File: config.mk
export PLATFORM = ihp-sg13g2
export DESIGN_NAME = mem_stage
export DESIGN_NICKNAME = d
export VERILOG_FILES = /design/src/rtl/mem_stage.sv
export SDC_FILE = /design/constraint.sdc
export NUM_CORES = 1
export LEC_CHECK = 0
export BUFFER_PORTS_ARGS = -buffer_cell sg13g2_buf_4
export CAP_MARGIN = 25
export CORE_MARGIN = 24
export CORE_UTILIZATION = 30
export CTS_CLUSTER_DIAMETER = 40
export CTS_CLUSTER_SIZE = 8
export DETAILED_ROUTE_END_ITERATION = 6
export GPL_ROUTABILITY_DRIVEN = 0
export SLEW_MARGIN = 20
export SYNTH_ARGS = -nofsm -noshare
export SYNTH_HDL_FRONTEND = slang
export SYNTH_SLANG_ARGS = --single-unit
File: constraint.sdc
create_clock -name clk -period 1.3 [get_ports clk]
set_clock_uncertainty 0.15 [all_clocks]
set_input_delay 0.26 -clock clk [delete_from_list [all_inputs] [get_ports clk]]
set_output_delay 0.26 -clock clk [all_outputs]
set_load 0.05 [all_outputs]
File: src/rtl/mem_stage.sv
// ---------------------------------------------------------------------------
// mem_stage
//   Memory-access pipeline stage that sits directly after execute. It issues
//   loads and stores on a data bus that allows one outstanding transaction
//   (request held until acknowledge), aligns and extends load data, and
//   presents a registered single-cycle writeback pulse. Upstream is stalled
//   while a bus transaction is outstanding.
//
// Ports
//   clk, rst          clock, synchronous active-high reset
//   in_valid          execute-stage outputs valid (ignored while stall = 1)
//   ir                instruction word, ir[31:26] selects access size/sign
//   tmp_c             ALU result: effective address or pass-through result
//   tmp_b             store data
//   regaddr           destination register
//   read/write/excp   load flag, store flag, upstream exception
//   stall             upstream must hold its inputs
//   bus_req/bus_we    bus request (held until bus_ack), write enable
//   bus_addr/bus_be   word-aligned address, little-endian byte enables
//   bus_wdata         lane-replicated store data
//   bus_ack/bus_rdata transaction complete, read data valid with bus_ack
//   wb_valid          one-cycle writeback pulse
//   wb_data/wb_regaddr/wb_excp  writeback fields, held between pulses
//
// Build option
//   MEM_ALIGN_EXCP_EN  when defined, misaligned half/word accesses raise an
//                      exception instead of reaching the bus. When undefined,
//                      low address bits that break alignment are ignored.
//
// AW must lie in 3..32; DW is fixed at 32.
// ---------------------------------------------------------------------------

// state | meaning
// ------+--------------------------------------------
// IDLE  | no transaction outstanding, accepts input
// BUSY  | bus request outstanding, waiting for bus_ack

module mem_stage #(
  parameter int AW = 32,
  parameter int DW = 32
) (
  input  logic          clk,
  input  logic          rst,
  input  logic          in_valid,
  input  logic [31:0]   ir,
  input  logic [DW-1:0] tmp_c,
  input  logic [DW-1:0] tmp_b,
  input  logic [4:0]    regaddr,
  input  logic          read,
  input  logic          write,
  input  logic          excp,
  output logic          stall,
  output logic          bus_req,
  output logic          bus_we,
  output logic [AW-1:0] bus_addr,
  output logic [3:0]    bus_be,
  output logic [DW-1:0] bus_wdata,
  input  logic          bus_ack,
  input  logic [DW-1:0] bus_rdata,
  output logic          wb_valid,
  output logic [DW-1:0] wb_data,
  output logic [4:0]    wb_regaddr,
  output logic          wb_excp
);

  typedef enum logic {
    IDLE = 1'b0,
    BUSY = 1'b1
  } state_t;

  typedef enum logic [1:0] {
    SZ_BYTE = 2'd0,
    SZ_HALF = 2'd1,
    SZ_WORD = 2'd2
  } size_t;

  localparam logic [5:0] OP_LB  = 6'h20;
  localparam logic [5:0] OP_LH  = 6'h21;
  localparam logic [5:0] OP_LW  = 6'h23;
  localparam logic [5:0] OP_LBU = 6'h24;
  localparam logic [5:0] OP_LHU = 6'h25;
  localparam logic [5:0] OP_SB  = 6'h28;
  localparam logic [5:0] OP_SH  = 6'h29;
  localparam logic [5:0] OP_SW  = 6'h2B;

  state_t r_state;
  state_t w_next_state;

  // Captured at accept, used when the load data returns.
  size_t       r_size;
  logic [1:0]  r_lane;
  logic        r_signed;
  logic        r_is_load;
  logic [4:0]  r_regaddr;
  logic [DW-1:0] r_tmp_c;

  logic [5:0]    w_op;
  size_t         w_size;
  logic          w_signed;
  logic          w_excp_in;
  logic          w_mem;
  logic          w_misalign;
  logic          w_accept;
  logic          w_go_bus;
  logic          w_wb_excp;
  logic [3:0]    w_be;
  logic [DW-1:0] w_wdata;
  logic [7:0]    w_ld_byte;
  logic [15:0]   w_ld_half;
  logic [DW-1:0] w_ld_data;
  logic          w_unused;

  assign w_unused = ^ir[25:0];

  // -------------------------------------------------------------------------
  // Instruction decode
  // -------------------------------------------------------------------------
  assign w_op = ir[31:26];

  always_comb begin
    w_size   = SZ_WORD;
    w_signed = 1'b0;
    case (w_op)
      OP_LB:         begin w_size = SZ_BYTE; w_signed = 1'b1; end
      OP_LBU, OP_SB: w_size = SZ_BYTE;
      OP_LH:         begin w_size = SZ_HALF; w_signed = 1'b1; end
      OP_LHU, OP_SH: w_size = SZ_HALF;
      OP_LW, OP_SW:  w_size = SZ_WORD;
      default:       w_size = SZ_WORD;
    endcase
  end

  // A simultaneous read and write request is meaningless and is reported
  // to commit exactly like an upstream exception.
  assign w_excp_in = excp | (read & write);
  assign w_mem     = (read | write) & ~w_excp_in;

`ifdef MEM_ALIGN_EXCP_EN
  always_comb begin
    w_misalign = 1'b0;
    if (w_mem) begin
      case (w_size)
        SZ_HALF: w_misalign = tmp_c[0];
        SZ_WORD: w_misalign = |tmp_c[1:0];
        default: w_misalign = 1'b0;
      endcase
    end
  end
`else
  assign w_misalign = 1'b0;
`endif

  assign w_accept  = (r_state == IDLE) & in_valid;
  assign w_go_bus  = w_accept & w_mem & ~w_misalign;
  assign w_wb_excp = w_excp_in | w_misalign;

  // Byte enables and lane replication. Half accesses use a[1] only, so an
  // unaligned half rounds down to its containing halfword.
  always_comb begin
    w_be    = 4'b1111;
    w_wdata = tmp_b;
    case (w_size)
      SZ_BYTE: begin
        w_be    = 4'b0001 << tmp_c[1:0];
        w_wdata = {4{tmp_b[7:0]}};
      end
      SZ_HALF: begin
        w_be    = tmp_c[1] ? 4'b1100 : 4'b0011;
        w_wdata = {2{tmp_b[15:0]}};
      end
      default: begin
        w_be    = 4'b1111;
        w_wdata = tmp_b;
      end
    endcase
  end

  // -------------------------------------------------------------------------
  // Load data alignment and extension
  // -------------------------------------------------------------------------
  assign w_ld_byte = bus_rdata[{r_lane, 3'b000} +: 8];
  assign w_ld_half = r_lane[1] ? bus_rdata[31:16] : bus_rdata[15:0];

  always_comb begin
    w_ld_data = bus_rdata;
    case (r_size)
      SZ_BYTE: w_ld_data = {{24{r_signed & w_ld_byte[7]}}, w_ld_byte};
      SZ_HALF: w_ld_data = {{16{r_signed & w_ld_half[15]}}, w_ld_half};
      default: w_ld_data = bus_rdata;
    endcase
  end

  // -------------------------------------------------------------------------
  // FSM: state register
  // -------------------------------------------------------------------------
  always_ff @(posedge clk) begin
    if (rst) begin
      r_state <= IDLE;
    end else begin
      r_state <= w_next_state;
    end
  end

  // FSM: next state
  always_comb begin
    w_next_state = r_state;
    case (r_state)
      IDLE:    if (w_go_bus) w_next_state = BUSY;
      BUSY:    if (bus_ack)  w_next_state = IDLE;
      default: w_next_state = IDLE;
    endcase
  end

  // FSM: outputs
  always_comb begin
    stall = (r_state == BUSY);
  end

  // -------------------------------------------------------------------------
  // Bus and writeback registers
  // -------------------------------------------------------------------------
  always_ff @(posedge clk) begin
    if (rst) begin
      bus_req    <= 1'b0;
      bus_we     <= 1'b0;
      bus_addr   <= '0;
      bus_be     <= '0;
      bus_wdata  <= '0;
      wb_valid   <= 1'b0;
      wb_data    <= '0;
      wb_regaddr <= '0;
      wb_excp    <= 1'b0;
      r_size     <= SZ_WORD;
      r_lane     <= '0;
      r_signed   <= 1'b0;
      r_is_load  <= 1'b0;
      r_regaddr  <= '0;
      r_tmp_c    <= '0;
    end else begin
      wb_valid <= 1'b0;
      if (w_go_bus) begin
        bus_req   <= 1'b1;
        bus_we    <= write;
        bus_addr  <= {tmp_c[AW-1:2], 2'b00};
        bus_be    <= w_be;
        bus_wdata <= w_wdata;
        r_size    <= w_size;
        r_lane    <= tmp_c[1:0];
        r_signed  <= w_signed;
        r_is_load <= read;
        r_regaddr <= regaddr;
        r_tmp_c   <= tmp_c;
      end else if (w_accept) begin
        // No bus traffic: ALU pass-through, exception or misaligned access.
        wb_valid   <= 1'b1;
        wb_data    <= tmp_c;
        wb_regaddr <= w_wb_excp ? 5'd0 : regaddr;
        wb_excp    <= w_wb_excp;
      end else if ((r_state == BUSY) && bus_ack) begin
        bus_req    <= 1'b0;
        bus_we     <= 1'b0;
        wb_valid   <= 1'b1;
        wb_excp    <= 1'b0;
        wb_data    <= r_is_load ? w_ld_data : r_tmp_c;
        wb_regaddr <= r_is_load ? r_regaddr : 5'd0;
      end
    end
  end

endmodule
==> results.py, run 1 <==
metrics = {
    "run_status": {
        "violations": "fanout limit, setup timing",
        "outcome": "finished with violations",
    },
    "final_layout": {
        "multi_input_area_um2": 5607,
        "nets": 1462,
        "layout_common_cells": "238 x buf_4, 136 x nand2_1, 119 x tiehi, 114 x dfrbpq_1, 89 x a21oi_1",
        "area_growth_pct": 59.31,
        "final_cells": 1329,
        "antenna_cells": 0,
        "fillCellCount": 2375,
        "seqCellArea_um2": 5839,
        "layout_commonest_cell": "buf_4",
        "layout-drive-gt1-share": 0.2799,
    },
    "timing": {
        "max-slew-margin-rel": 0.8869,
        "hold_viol": 0,
        "setup-violations-final": 5,
        "drv_fanout": 1,
        "period_minus_slack_ns": 1.328,
        "tightest_slew_ns": 0.2836,
        "setup_tns_ns": -0.06255,
        "fin_ws_ns": -0.02848,
        "final-max-slew-violation-count": 0,
        "min_period_over_period": 1.022,
        "max_freq_mhz": 752.7,
        "rsz0062_at_grt": "true",
    },
    "die": {
        "num_io_pins": 250,
        "rows": 53,
        "die_area_um2": 63470,
        "core_um2": 40770,
        "die_y_um": 251.9,
        "fp.dieW_um": 251.9,
        "start_util": 0.3060,
        "n_tap_cell": 0,
    },
    "global_routing": {
        "grt_max_degree": 17,
        "grt_pass1_wl_um": 56860,
        "grt_usage": 0.08103,
        "grtUsagemetal4": 0,
        "grt_antenna_before_repair": 0,
        "grt_pass1_vias": 7609,
        "gr-total-overflow": 0,
        "grt.metal2_usage": 0.1890,
        "grt-busiest-layer": "Metal2",
        "grt_use_metal3": 0.1398,
    },
    "flow_run": {
        "max-cap-violations": 0,
    },
    "drt": {
        "post_drt_via_cell_ratio": 5.463,
        "wl_metal2_um": 19110,
        "route.detailed.drc": 0,
        "wl_metal3_um": 19110,
        "post_drt_wl_per_cell_um": 29.60,
        "dr.pass1.iters": 5,
        "finalWirelength_um": 39340,
        "metal4_length_um": 1115,
        "first_iter_violations": 449,
        "num_vias": 7260,
        "final_antenna_net_count": 0,
    },
    "pwr": {
        "vdd_drop_max_uv": 18430,
        "clkPwrFrac": 0.426,
        "sw_frac_of_total": 0.2048,
        "powerDensity_nw_per_um2": 609.5,
        "net-switching-power_mw": 2.481,
        "p_int_mw": 9.633,
        "seqPwrFrac": 0.436,
        "p_leak_nw": 1472,
        "pwr-share-comb": 0.138,
    },
    "worst_setup_path": {
        "critPathLaunchType": "register",
        "crit_start": "r_tmp_c[1]",
        "r2r-start": "r_tmp_c[1]",
        "cp.required_ns": 1.39,
        "cp_max_fo": 6,
        "crit_arrival_ns": 1.42,
        "path_class": "register to register",
        "end_kind": "register",
    },
    "cts": {
        "cts_tree": "done",
        "cts_inserted_buffers": 49,
        "cts_root_buffer": "buf_8",
        "clock_sinks": 119,
        "clk_pin_slew_ns": 0.02,
        "htreeDepth": 5,
        "clock_path_buffers": 3,
        "clock_latency_ns": 0.37,
    },
    "placed_design": {
        "dp_cells": 1205,
        "numPortBuffers": 221,
        "dp_hpwl_um": 32050,
    },
    "synth": {
        "yosysWarningCount": 1,
        "synthDistinctLibCells": 33,
        "synth_cells": 790,
        "synth_area_leaders": "dfrbpq_1 47%, nand2_1 8.0%, mux2_1 6.5%",
        "ys_seq_elements": 119,
        "synth-seq-area-share": 0.4672,
        "synth_area_leader_cell": "dfrbpq_1",
        "synth_ff_type": "dfrbpq_1",
        "synth.avg_cell_area_um2": 15.79,
        "netlist_area_um2": 12480,
        "synth_top_cell_area_share": 0.4672,
    },
    "hold_path": {
        "hold_path.class": "input port to register",
        "worstHoldStart": "tmp_b[30]",
    },
}
cell usage after synthesis (all sizes together) (3+ instances only):
master / instances
nand2: 138
dfrbpq: 119
a21oi: 90
nor2: 79
buf: 73
a221oi: 53
mux2: 45
inv: 36
nor3: 36
nand3: 35
o21ai: 18
and3: 17
a21o: 14
a22oi: 8
nand2b: 6
nor2b: 6
nand4: 5
and2: 3
nand3b: 3
worst paths after layout:
check                       end  slack [ns]  depth (start not counted)
hold / removal    bus_wdata[30]        0.04                          4
hold reg to reg    bus_wdata[2]        0.15                          2
setup reg to reg     wb_data[2]       -0.03                          6
setup / recovery     wb_data[2]       -0.03                          6
per-stage QoR:
stage	area, um2	setup WS (ns)	hold WS, ns	util	power [mW]
3_5_place_dp	17250	-0.1834	0.1415	0.4232	6.868
6_report	19880	-0.02848	0.04003	0.4875	12.12
4_1_cts	19670	0.005312	0.02214	0.4824	12.17
3_3_place_gp	17250	-0.1517	0.1387	0.4232	6.852
5_1_grt	19880	-0.08459	0.02107	0.4875	12.52
2_1_floorplan	13340	0.05707	0.1281	-	6.134
worst max-delay path: stages (launching register included):
cell and delay [ns]:
dfrbpq_2 0.22, buf_1 0.11, buf_8 0.09, mux2_1 0.16
a221oi_1 0.27, or4_1 0.15, a21oi_1 0.06
layer usage:
layer | vias to the layer above | part of all wire
Metal1 | 3814 | -
Metal2 | 3259 | 0.49
Metal3 | 185 | 0.49
Metal4 | 2 | 0.028
Metal5 | - | 0.00023
power by group through the flow:
stage	combinational, mW	sequential (mW)	clock (mW)
2_1_floorplan	0.546	5.59	0
3_3_place_gp	1.53	5.32	0
3_5_place_dp	1.55	5.32	0
4_1_cts	1.65	5.29	5.23
5_1_grt	1.79	5.30	5.43
6_report	1.67	5.28	5.16
state kept, by name, summed over array words and instances, names as in the netlist:
| name | count |
|---|---|
| wb_data | 32 |
| r_lane | 1 |
| r_regaddr | 5 |
| bus_be | 4 |
| bus_we | 1 |
| bus_wdata | 32 |
| r_tmp_c | 31 |
| wb_valid | 1 |
| r_signed | 1 |
| r_is_load | 1 |
| r_size | 2 |
| wb_excp | 1 |
| stall | 1 |
| bus_req | 1 |
| wb_regaddr | 5 |
final cells by class:
| class | instances | area share |
|---|---|---|
| clock buffers | 49 | 0.07567 |
| clock inverters | 9 | 0.002464 |
| inverters | 36 | 0.01004 |
| multi-input cells | 560 | 0.2820 |
| flip-flops and latches | 119 | 0.2937 |
| tie cells | 121 | 0.04418 |
| repair buffers | 435 | 0.2919 |
timing repair:
item / CTS / global route
setup buffers: 3 / 13
setup endpoints to repair: 37 / 103
hold endpoints to repair: 74 / 0
gates resized for setup: 5 / 24
hold buffers: 50 / 0
pin swaps: 1 / 30
logic make-up after synthesis:
family                 count (synthesis)  synth area share
AO/OA/AOI/OAI                        183            0.1618
XOR/XNOR                               2          0.002327
buffers and inverters                109           0.08434
flip-flops                           119            0.4672
multiplexers                          45           0.06544
other                                  2          0.001163
AND/OR/NAND/NOR                      330            0.2177
No activity file was read; power rests on OpenSTA's default activity.
==> run 2: changes to the inputs <==
==> constraint.sdc (replaced) <==
create_clock -name clk -period 1.5 [get_ports clk]
set_clock_uncertainty 0.15 [all_clocks]
set_input_delay 0.3 -clock clk [delete_from_list [all_inputs] [get_ports clk]]
set_output_delay 0.3 -clock clk [all_outputs]
set_load 0.05 [all_outputs]
==> results.py, run 2 (synthesis gave the netlist of run 1 again) <==
metrics = {
    "final_layout": {
        "seqCellArea_um2": 5830,
        "layout_commonest_cell": "buf_4",
        "antenna_cells": 0,
        "nets": 1421,
        "final_cells": 1288,
        "layout_common_cells": "226 x buf_4, 137 x nand2_1, 119 x dfrbpq_1, 119 x tiehi, 89 x a21oi_1",
        "layout-drive-gt1-share": 0.2554,
        "multi_input_area_um2": 5590,
        "fillCellCount": 2429,
        "area_growth_pct": 54.27,
        "reg.largest.list": "bus_wdata: 32 flops, wb_data: 32 flops, r_tmp_c: 31 flops",
        "design_area_um2": 19250,
    },
    "timing": {
        "max_freq_mhz": 704.8,
        "fin_ws_ns": 0.08113,
        "drv_fanout": 1,
        "tightest_slew_ns": 0.2967,
        "period_minus_slack_ns": 1.419,
        "rsz0062_at_grt": "false",
        "hold_viol": 0,
        "setup-violations-final": 0,
        "final-max-slew-violation-count": 0,
        "hold_slack_ns": 0.01022,
        "min_period_over_period": 0.9459,
        "max-slew-margin-rel": 0.8817,
    },
    "drt": {
        "finalWirelength_um": 38840,
        "num_vias": 7147,
        "dr.pass1.iters": 4,
        "post_drt_wl_per_cell_um": 30.15,
        "wl_metal3_um": 18440,
        "route.detailed.drc": 0,
        "wl_metal2_um": 19640,
        "first_iter_violations": 422,
        "metal4_length_um": 748,
        "final_antenna_net_count": 0,
        "post_drt_via_cell_ratio": 5.549,
    },
    "cts": {
        "clock_path_buffers": 3,
        "cts_inserted_buffers": 49,
        "htreeDepth": 5,
        "clock_latency_ns": 0.37,
        "cts_root_buffer": "buf_8",
        "clock_sinks": 119,
        "clk_pin_slew_ns": 0.03,
        "cts_tree": "done",
    },
    "placed_design": {
        "dp_cells": 1177,
        "numPortBuffers": 221,
        "postPlaceCellArea_um2": 16850,
        "dp_hpwl_um": 31710,
        "dp_slack_ns": -0.04563,
    },
    "worst_setup_path": {
        "crit_path_max_incr_delay_ns": 0.24,
        "cp_max_fo": 8,
        "crit_arrival_ns": 1.51,
        "r2r-start": "r_lane[0]",
        "end_kind": "register",
        "cp_cell_sequence": "nor2b_1 > nand4_1 > nand3_1 > buf_1 > a221oi_1 > nor3_1",
        "r2r_slack_ns": 0.08,
        "critPathLaunchType": "register",
        "path_class": "register to register",
        "critPathSlowestCell": "dfrbpq_1",
        "r2r-end": "wb_data[14]",
        "reg2reg_depth": 6,
        "cp.required_ns": 1.59,
    },
    "hold_path": {
        "hold_depth": 3,
        "hold_path.class": "input port to register",
        "worstHoldStart": "ir[31]",
        "holdPathEnd": "r_signed",
    },
    "pwr": {
        "vdd_drop_max_uv": 10960,
        "p_int_mw": 8.303,
        "seqPwrFrac": 0.439,
        "net-switching-power_mw": 2.138,
        "powerDensity_nw_per_um2": 542.4,
        "sw_frac_of_total": 0.2047,
        "power_mw": 10.44,
        "p_leak_nw": 1490,
        "pwr-share-comb": 0.133,
        "clkPwrFrac": 0.428,
    },
    "run_status": {
        "violations": "fanout limit",
        "outcome": "finished with violations",
    },
    "die": {
        "core_um2": 40770,
        "die_y_um": 251.9,
        "n_tap_cell": 0,
        "start_util": 0.3060,
        "rows": 53,
        "fp.dieW_um": 251.9,
        "num_io_pins": 250,
        "die_area_um2": 63470,
    },
    "global_routing": {
        "grt_antenna_before_repair": 0,
        "gr-total-overflow": 0,
        "grt_pass1_vias": 7624,
        "grt_usage": 0.08132,
        "grt_max_degree": 17,
        "grt_pass1_wl_um": 57110,
    },
    "flow_run": {
        "max-cap-violations": 0,
    },
}
-- run 2: changes by cell type in the layout (fill, tap and decap cells not counted), moves of 5 or more --
cell and delta:
dfrbpq_1 +5, buf_4 -12, buf_8 -11, buf_1 -6, dfrbpq_2 -5, buf_2 -10
-- run 2: worst max path at each step --
stage / start / endpoint / slack (ns) / cells past startpoint
after floorplan: stall / wb_data[26] / 0.18 / 7
after global placement: in_valid / wb_data[8] / -0.02 / 8
after detailed placement: in_valid / wb_data[9] / -0.05 / 8
after CTS: read / wb_regaddr[4] / 0.03 / 9
after global routing: r_tmp_c[1] / wb_data[18] / 0.007 / 6
final: r_lane[0] / wb_data[14] / 0.08 / 6
-- run 2: power groups by stage --
stage	Combinational (mW)	Sequential (mW)	Clock, mW
2_1_floorplan	0.474	4.84	0
3_3_place_gp	1.29	4.61	0
3_5_place_dp	1.30	4.62	0
4_1_cts	1.38	4.58	4.53
5_1_grt	1.49	4.60	4.69
6_report	1.39	4.58	4.47
-- run 2: critical path: cells and delay by family, from the launching register on --
family,cells,cell delay [ns]
AND/OR/NAND/NOR,4,0.58
AO/OA/AOI/OAI,1,0.14
buffers and inverters,1,0.19
flip-flops,1,0.24
-- run 2: per-stage QoR --
stage                     TNS [ns]  utilization
after floorplan                  0            -
after global placement    -0.04287       0.4132
after detailed placement   -0.2132       0.4132
after CTS                        0       0.4705
after global routing             0       0.4721
final                            0       0.4721
-- run 2: final cells by class --
cell class / count / area share
Clock buffer: 49 / 0.07814
Clock inverter: 9 / 0.002545
Inverter: 36 / 0.01037
Multi-Input combinational cell: 560 / 0.2904
Sequential cell: 119 / 0.3029
Tie cell: 121 / 0.04562
Timing Repair Buffer: 394 / 0.2701
-- run 2: routing by layer --
| layer | GRT usage | up-vias | part of all wire |
|---|---|---|---|
| Metal1 | - | 3729 | - |
| Metal2 | 0.1924 | 3275 | 0.51 |
| Metal3 | 0.1382 | 141 | 0.47 |
| Metal5 | 0 | - | 0.00028 |
| Metal4 | 0 | 2 | 0.019 |
-- run 2: timing repair --
item / CTS / global route
setup endpoints to repair: 0 / 50
hold buffers: 48 / 0
gates resized for setup: 0 / 10
hold endpoints to repair: 57 / 0
setup buffers: 0 / 5
==> run 3: changes to the inputs <==
--- a/config.mk
+++ b/config.mk
@@ -5,13 +5,13 @@
 export SDC_FILE = /design/constraint.sdc
 export NUM_CORES = 1
 export LEC_CHECK = 0
-export BUFFER_PORTS_ARGS = -buffer_cell sg13g2_buf_4
 export CAP_MARGIN = 25
 export CORE_MARGIN = 24
 export CORE_UTILIZATION = 30
 export CTS_CLUSTER_DIAMETER = 40
 export CTS_CLUSTER_SIZE = 8
 export DETAILED_ROUTE_END_ITERATION = 6
+export DONT_BUFFER_PORTS = 1
 export GPL_ROUTABILITY_DRIVEN = 0
 export SLEW_MARGIN = 20
 export SYNTH_ARGS = -nofsm -noshare
==> results.py, run 3 (synthesis gave the netlist of run 1 again) <==
metrics = {
    "timing": {
        "tightest_slew_ns": 0.5399,
        "final-max-slew-violation-count": 0,
        "rsz0062_at_grt": "false",
        "fin_ws_ns": 0.07929,
        "max_freq_mhz": 703.9,
        "setup-violations-final": 0,
        "min_period_over_period": 0.9471,
        "hold_slack_ns": -0.1319,
        "max-slew-margin-rel": 0.7847,
        "setup_tns_ns": 0,
        "period_minus_slack_ns": 1.421,
        "drv_fanout": 2,
        "hold_viol": 89,
    },
    "pwr": {
        "p_leak_nw": 1634,
        "power_mw": 10.07,
        "vdd_drop_max_uv": 8885,
        "powerDensity_nw_per_um2": 619.4,
    },
    "drt": {
        "post_drt_via_cell_ratio": 6.086,
        "final_antenna_net_count": 0,
        "dr.pass1.iters": 4,
        "first_iter_violations": 347,
        "finalWirelength_um": 37770,
        "num_vias": 6494,
        "route.detailed.drc": 0,
        "post_drt_wl_per_cell_um": 35.40,
    },
    "global_routing": {
        "grt_pass1_vias": 6509,
        "grt_max_degree": 120,
        "gr-total-overflow": 0,
        "grt_pass1_wl_um": 52980,
        "grt_usage": 0.07703,
        "grt_antenna_before_repair": 0,
    },
    "cts": {
        "clock_path_buffers": 3,
        "cts_tree": "done",
        "clk_pin_slew_ns": 0.02,
        "cts_inserted_buffers": 49,
        "cts_root_buffer": "buf_8",
        "clock_latency_ns": 0.37,
        "htreeDepth": 5,
        "clock_sinks": 119,
    },
    "final_layout": {
        "design_area_um2": 16260,
        "reg.largest.list": "bus_wdata: 32 flops, wb_data: 32 flops, r_tmp_c: 31 flops",
        "layout-drive-gt1-share": 0.1012,
        "layout_common_cells": "137 x nand2_1, 119 x tiehi, 118 x dfrbpq_1, 89 x a21oi_1, 76 x nor2_1",
        "antenna_cells": 0,
        "layout_commonest_cell": "nand2_1",
        "nets": 1200,
        "area_growth_pct": 30.30,
    },
    "die": {
        "num_io_pins": 250,
        "rows": 53,
        "die_y_um": 251.9,
        "core_um2": 40770,
        "start_util": 0.3060,
        "fp.dieW_um": 251.9,
        "die_area_um2": 63470,
        "n_tap_cell": 0,
    },
    "worst_setup_path": {
        "crit_top_cell": "nor2_1",
        "reg2reg_depth": 7,
        "r2r-end": "wb_valid",
        "r2r-start": "stall",
        "cp_max_fo": 8,
        "crit_start": "ir[27]",
        "cp_num_cells": 7,
        "crit_arrival_ns": 1.49,
        "r2r_slack_ns": 0.09,
        "cp_cell_sequence": "dlygate4sd3_1 > nor2_1 > nand4_1 > buf_2 > mux2_1 > nor2_1 > nor3_1",
        "path_buf_inv": 2,
        "path_class": "input port to register",
        "cp.required_ns": 1.57,
        "end_kind": "register",
        "path_delay_family": "buffers and inverters",
        "critPathSlowestCell": "dlygate4sd3_1",
        "cp-endpoint": "bus_wdata[10]",
        "critPathLaunchType": "input port",
        "crit_path_max_incr_delay_ns": 0.37,
    },
    "flow_run": {
        "max-cap-violations": 0,
    },
    "hold_path": {
        "hold_path.class": "input port to register",
    },
    "placed_design": {
        "postPlaceCellArea_um2": 13530,
        "dp_slack_ns": 0.03792,
        "dp_hpwl_um": 29150,
        "numPortBuffers": 0,
    },
    "run_status": {
        "outcome": "finished with violations",
        "violations": "hold timing, fanout limit",
    },
}
[run 3: layout make-up]
class,instances,area [um2]
timing repair buffer,173,2201
inverter,36,199.6
tie,121,878.2
fill,2519,24510
clock inverter,9,48.99
multi-input combinational,560,5596
sequential,119,5831
clock buffer,49,1504
[run 3: worst min path at each step]
stage          slack [ns]            to    startpoint  depth (start not counted)
2_1_floorplan        0.13  r_regaddr[0]  r_regaddr[0]                          2
3_3_place_gp         0.13  r_regaddr[0]  r_regaddr[0]                          2
3_5_place_dp         0.14  r_regaddr[0]  r_regaddr[0]                          2
4_1_cts             -0.14  r_regaddr[0]           rst                          1
5_1_grt             -0.04   r_tmp_c[30]           rst                          1
6_report            -0.13   r_tmp_c[30]           rst                          1
[run 3: per-stage QoR]
step                cells    util  hold slack (ns)
floorplan             909       -           0.1281
global placement      937  0.3318           0.1349
detailed placement    937  0.3318           0.1382
CTS                  1052  0.3928          -0.1359
global route         1067  0.3988         -0.03859
finish               1067  0.3988          -0.1319
[run 3: timing repair]
item,4_1_cts,5_1_grt
hold endpoints to repair,103,29
hold buffers,57,10
gates resized for setup,0,13
setup buffers,0,6
endpoints found under the setup margin,0,26
[run 3: where the power goes]
part	switching (mW)	internal, mW
sequential	0.332	4.51
clock	1.30	3.17
combinational	0.396	0.359
[run 3: layer usage]
metal,vias up,GRT usage,routed length (um)
Metal5,-,0,7
Metal4,2,0,1196
Metal1,3280,-,-
Metal2,3030,0.1800,18280
Metal3,182,0.1326,18290
[run 3: worst reg2reg max path, delay by kind of cell, from the launching register on]
| family | cells | stage delay (ns) |
|---|---|---|
| flip-flops | 1 | 0.20 |
| AO/OA/AOI/OAI | 1 | 0.06 |
| AND/OR/NAND/NOR | 3 | 0.28 |
| buffers and inverters | 3 | 0.59 |
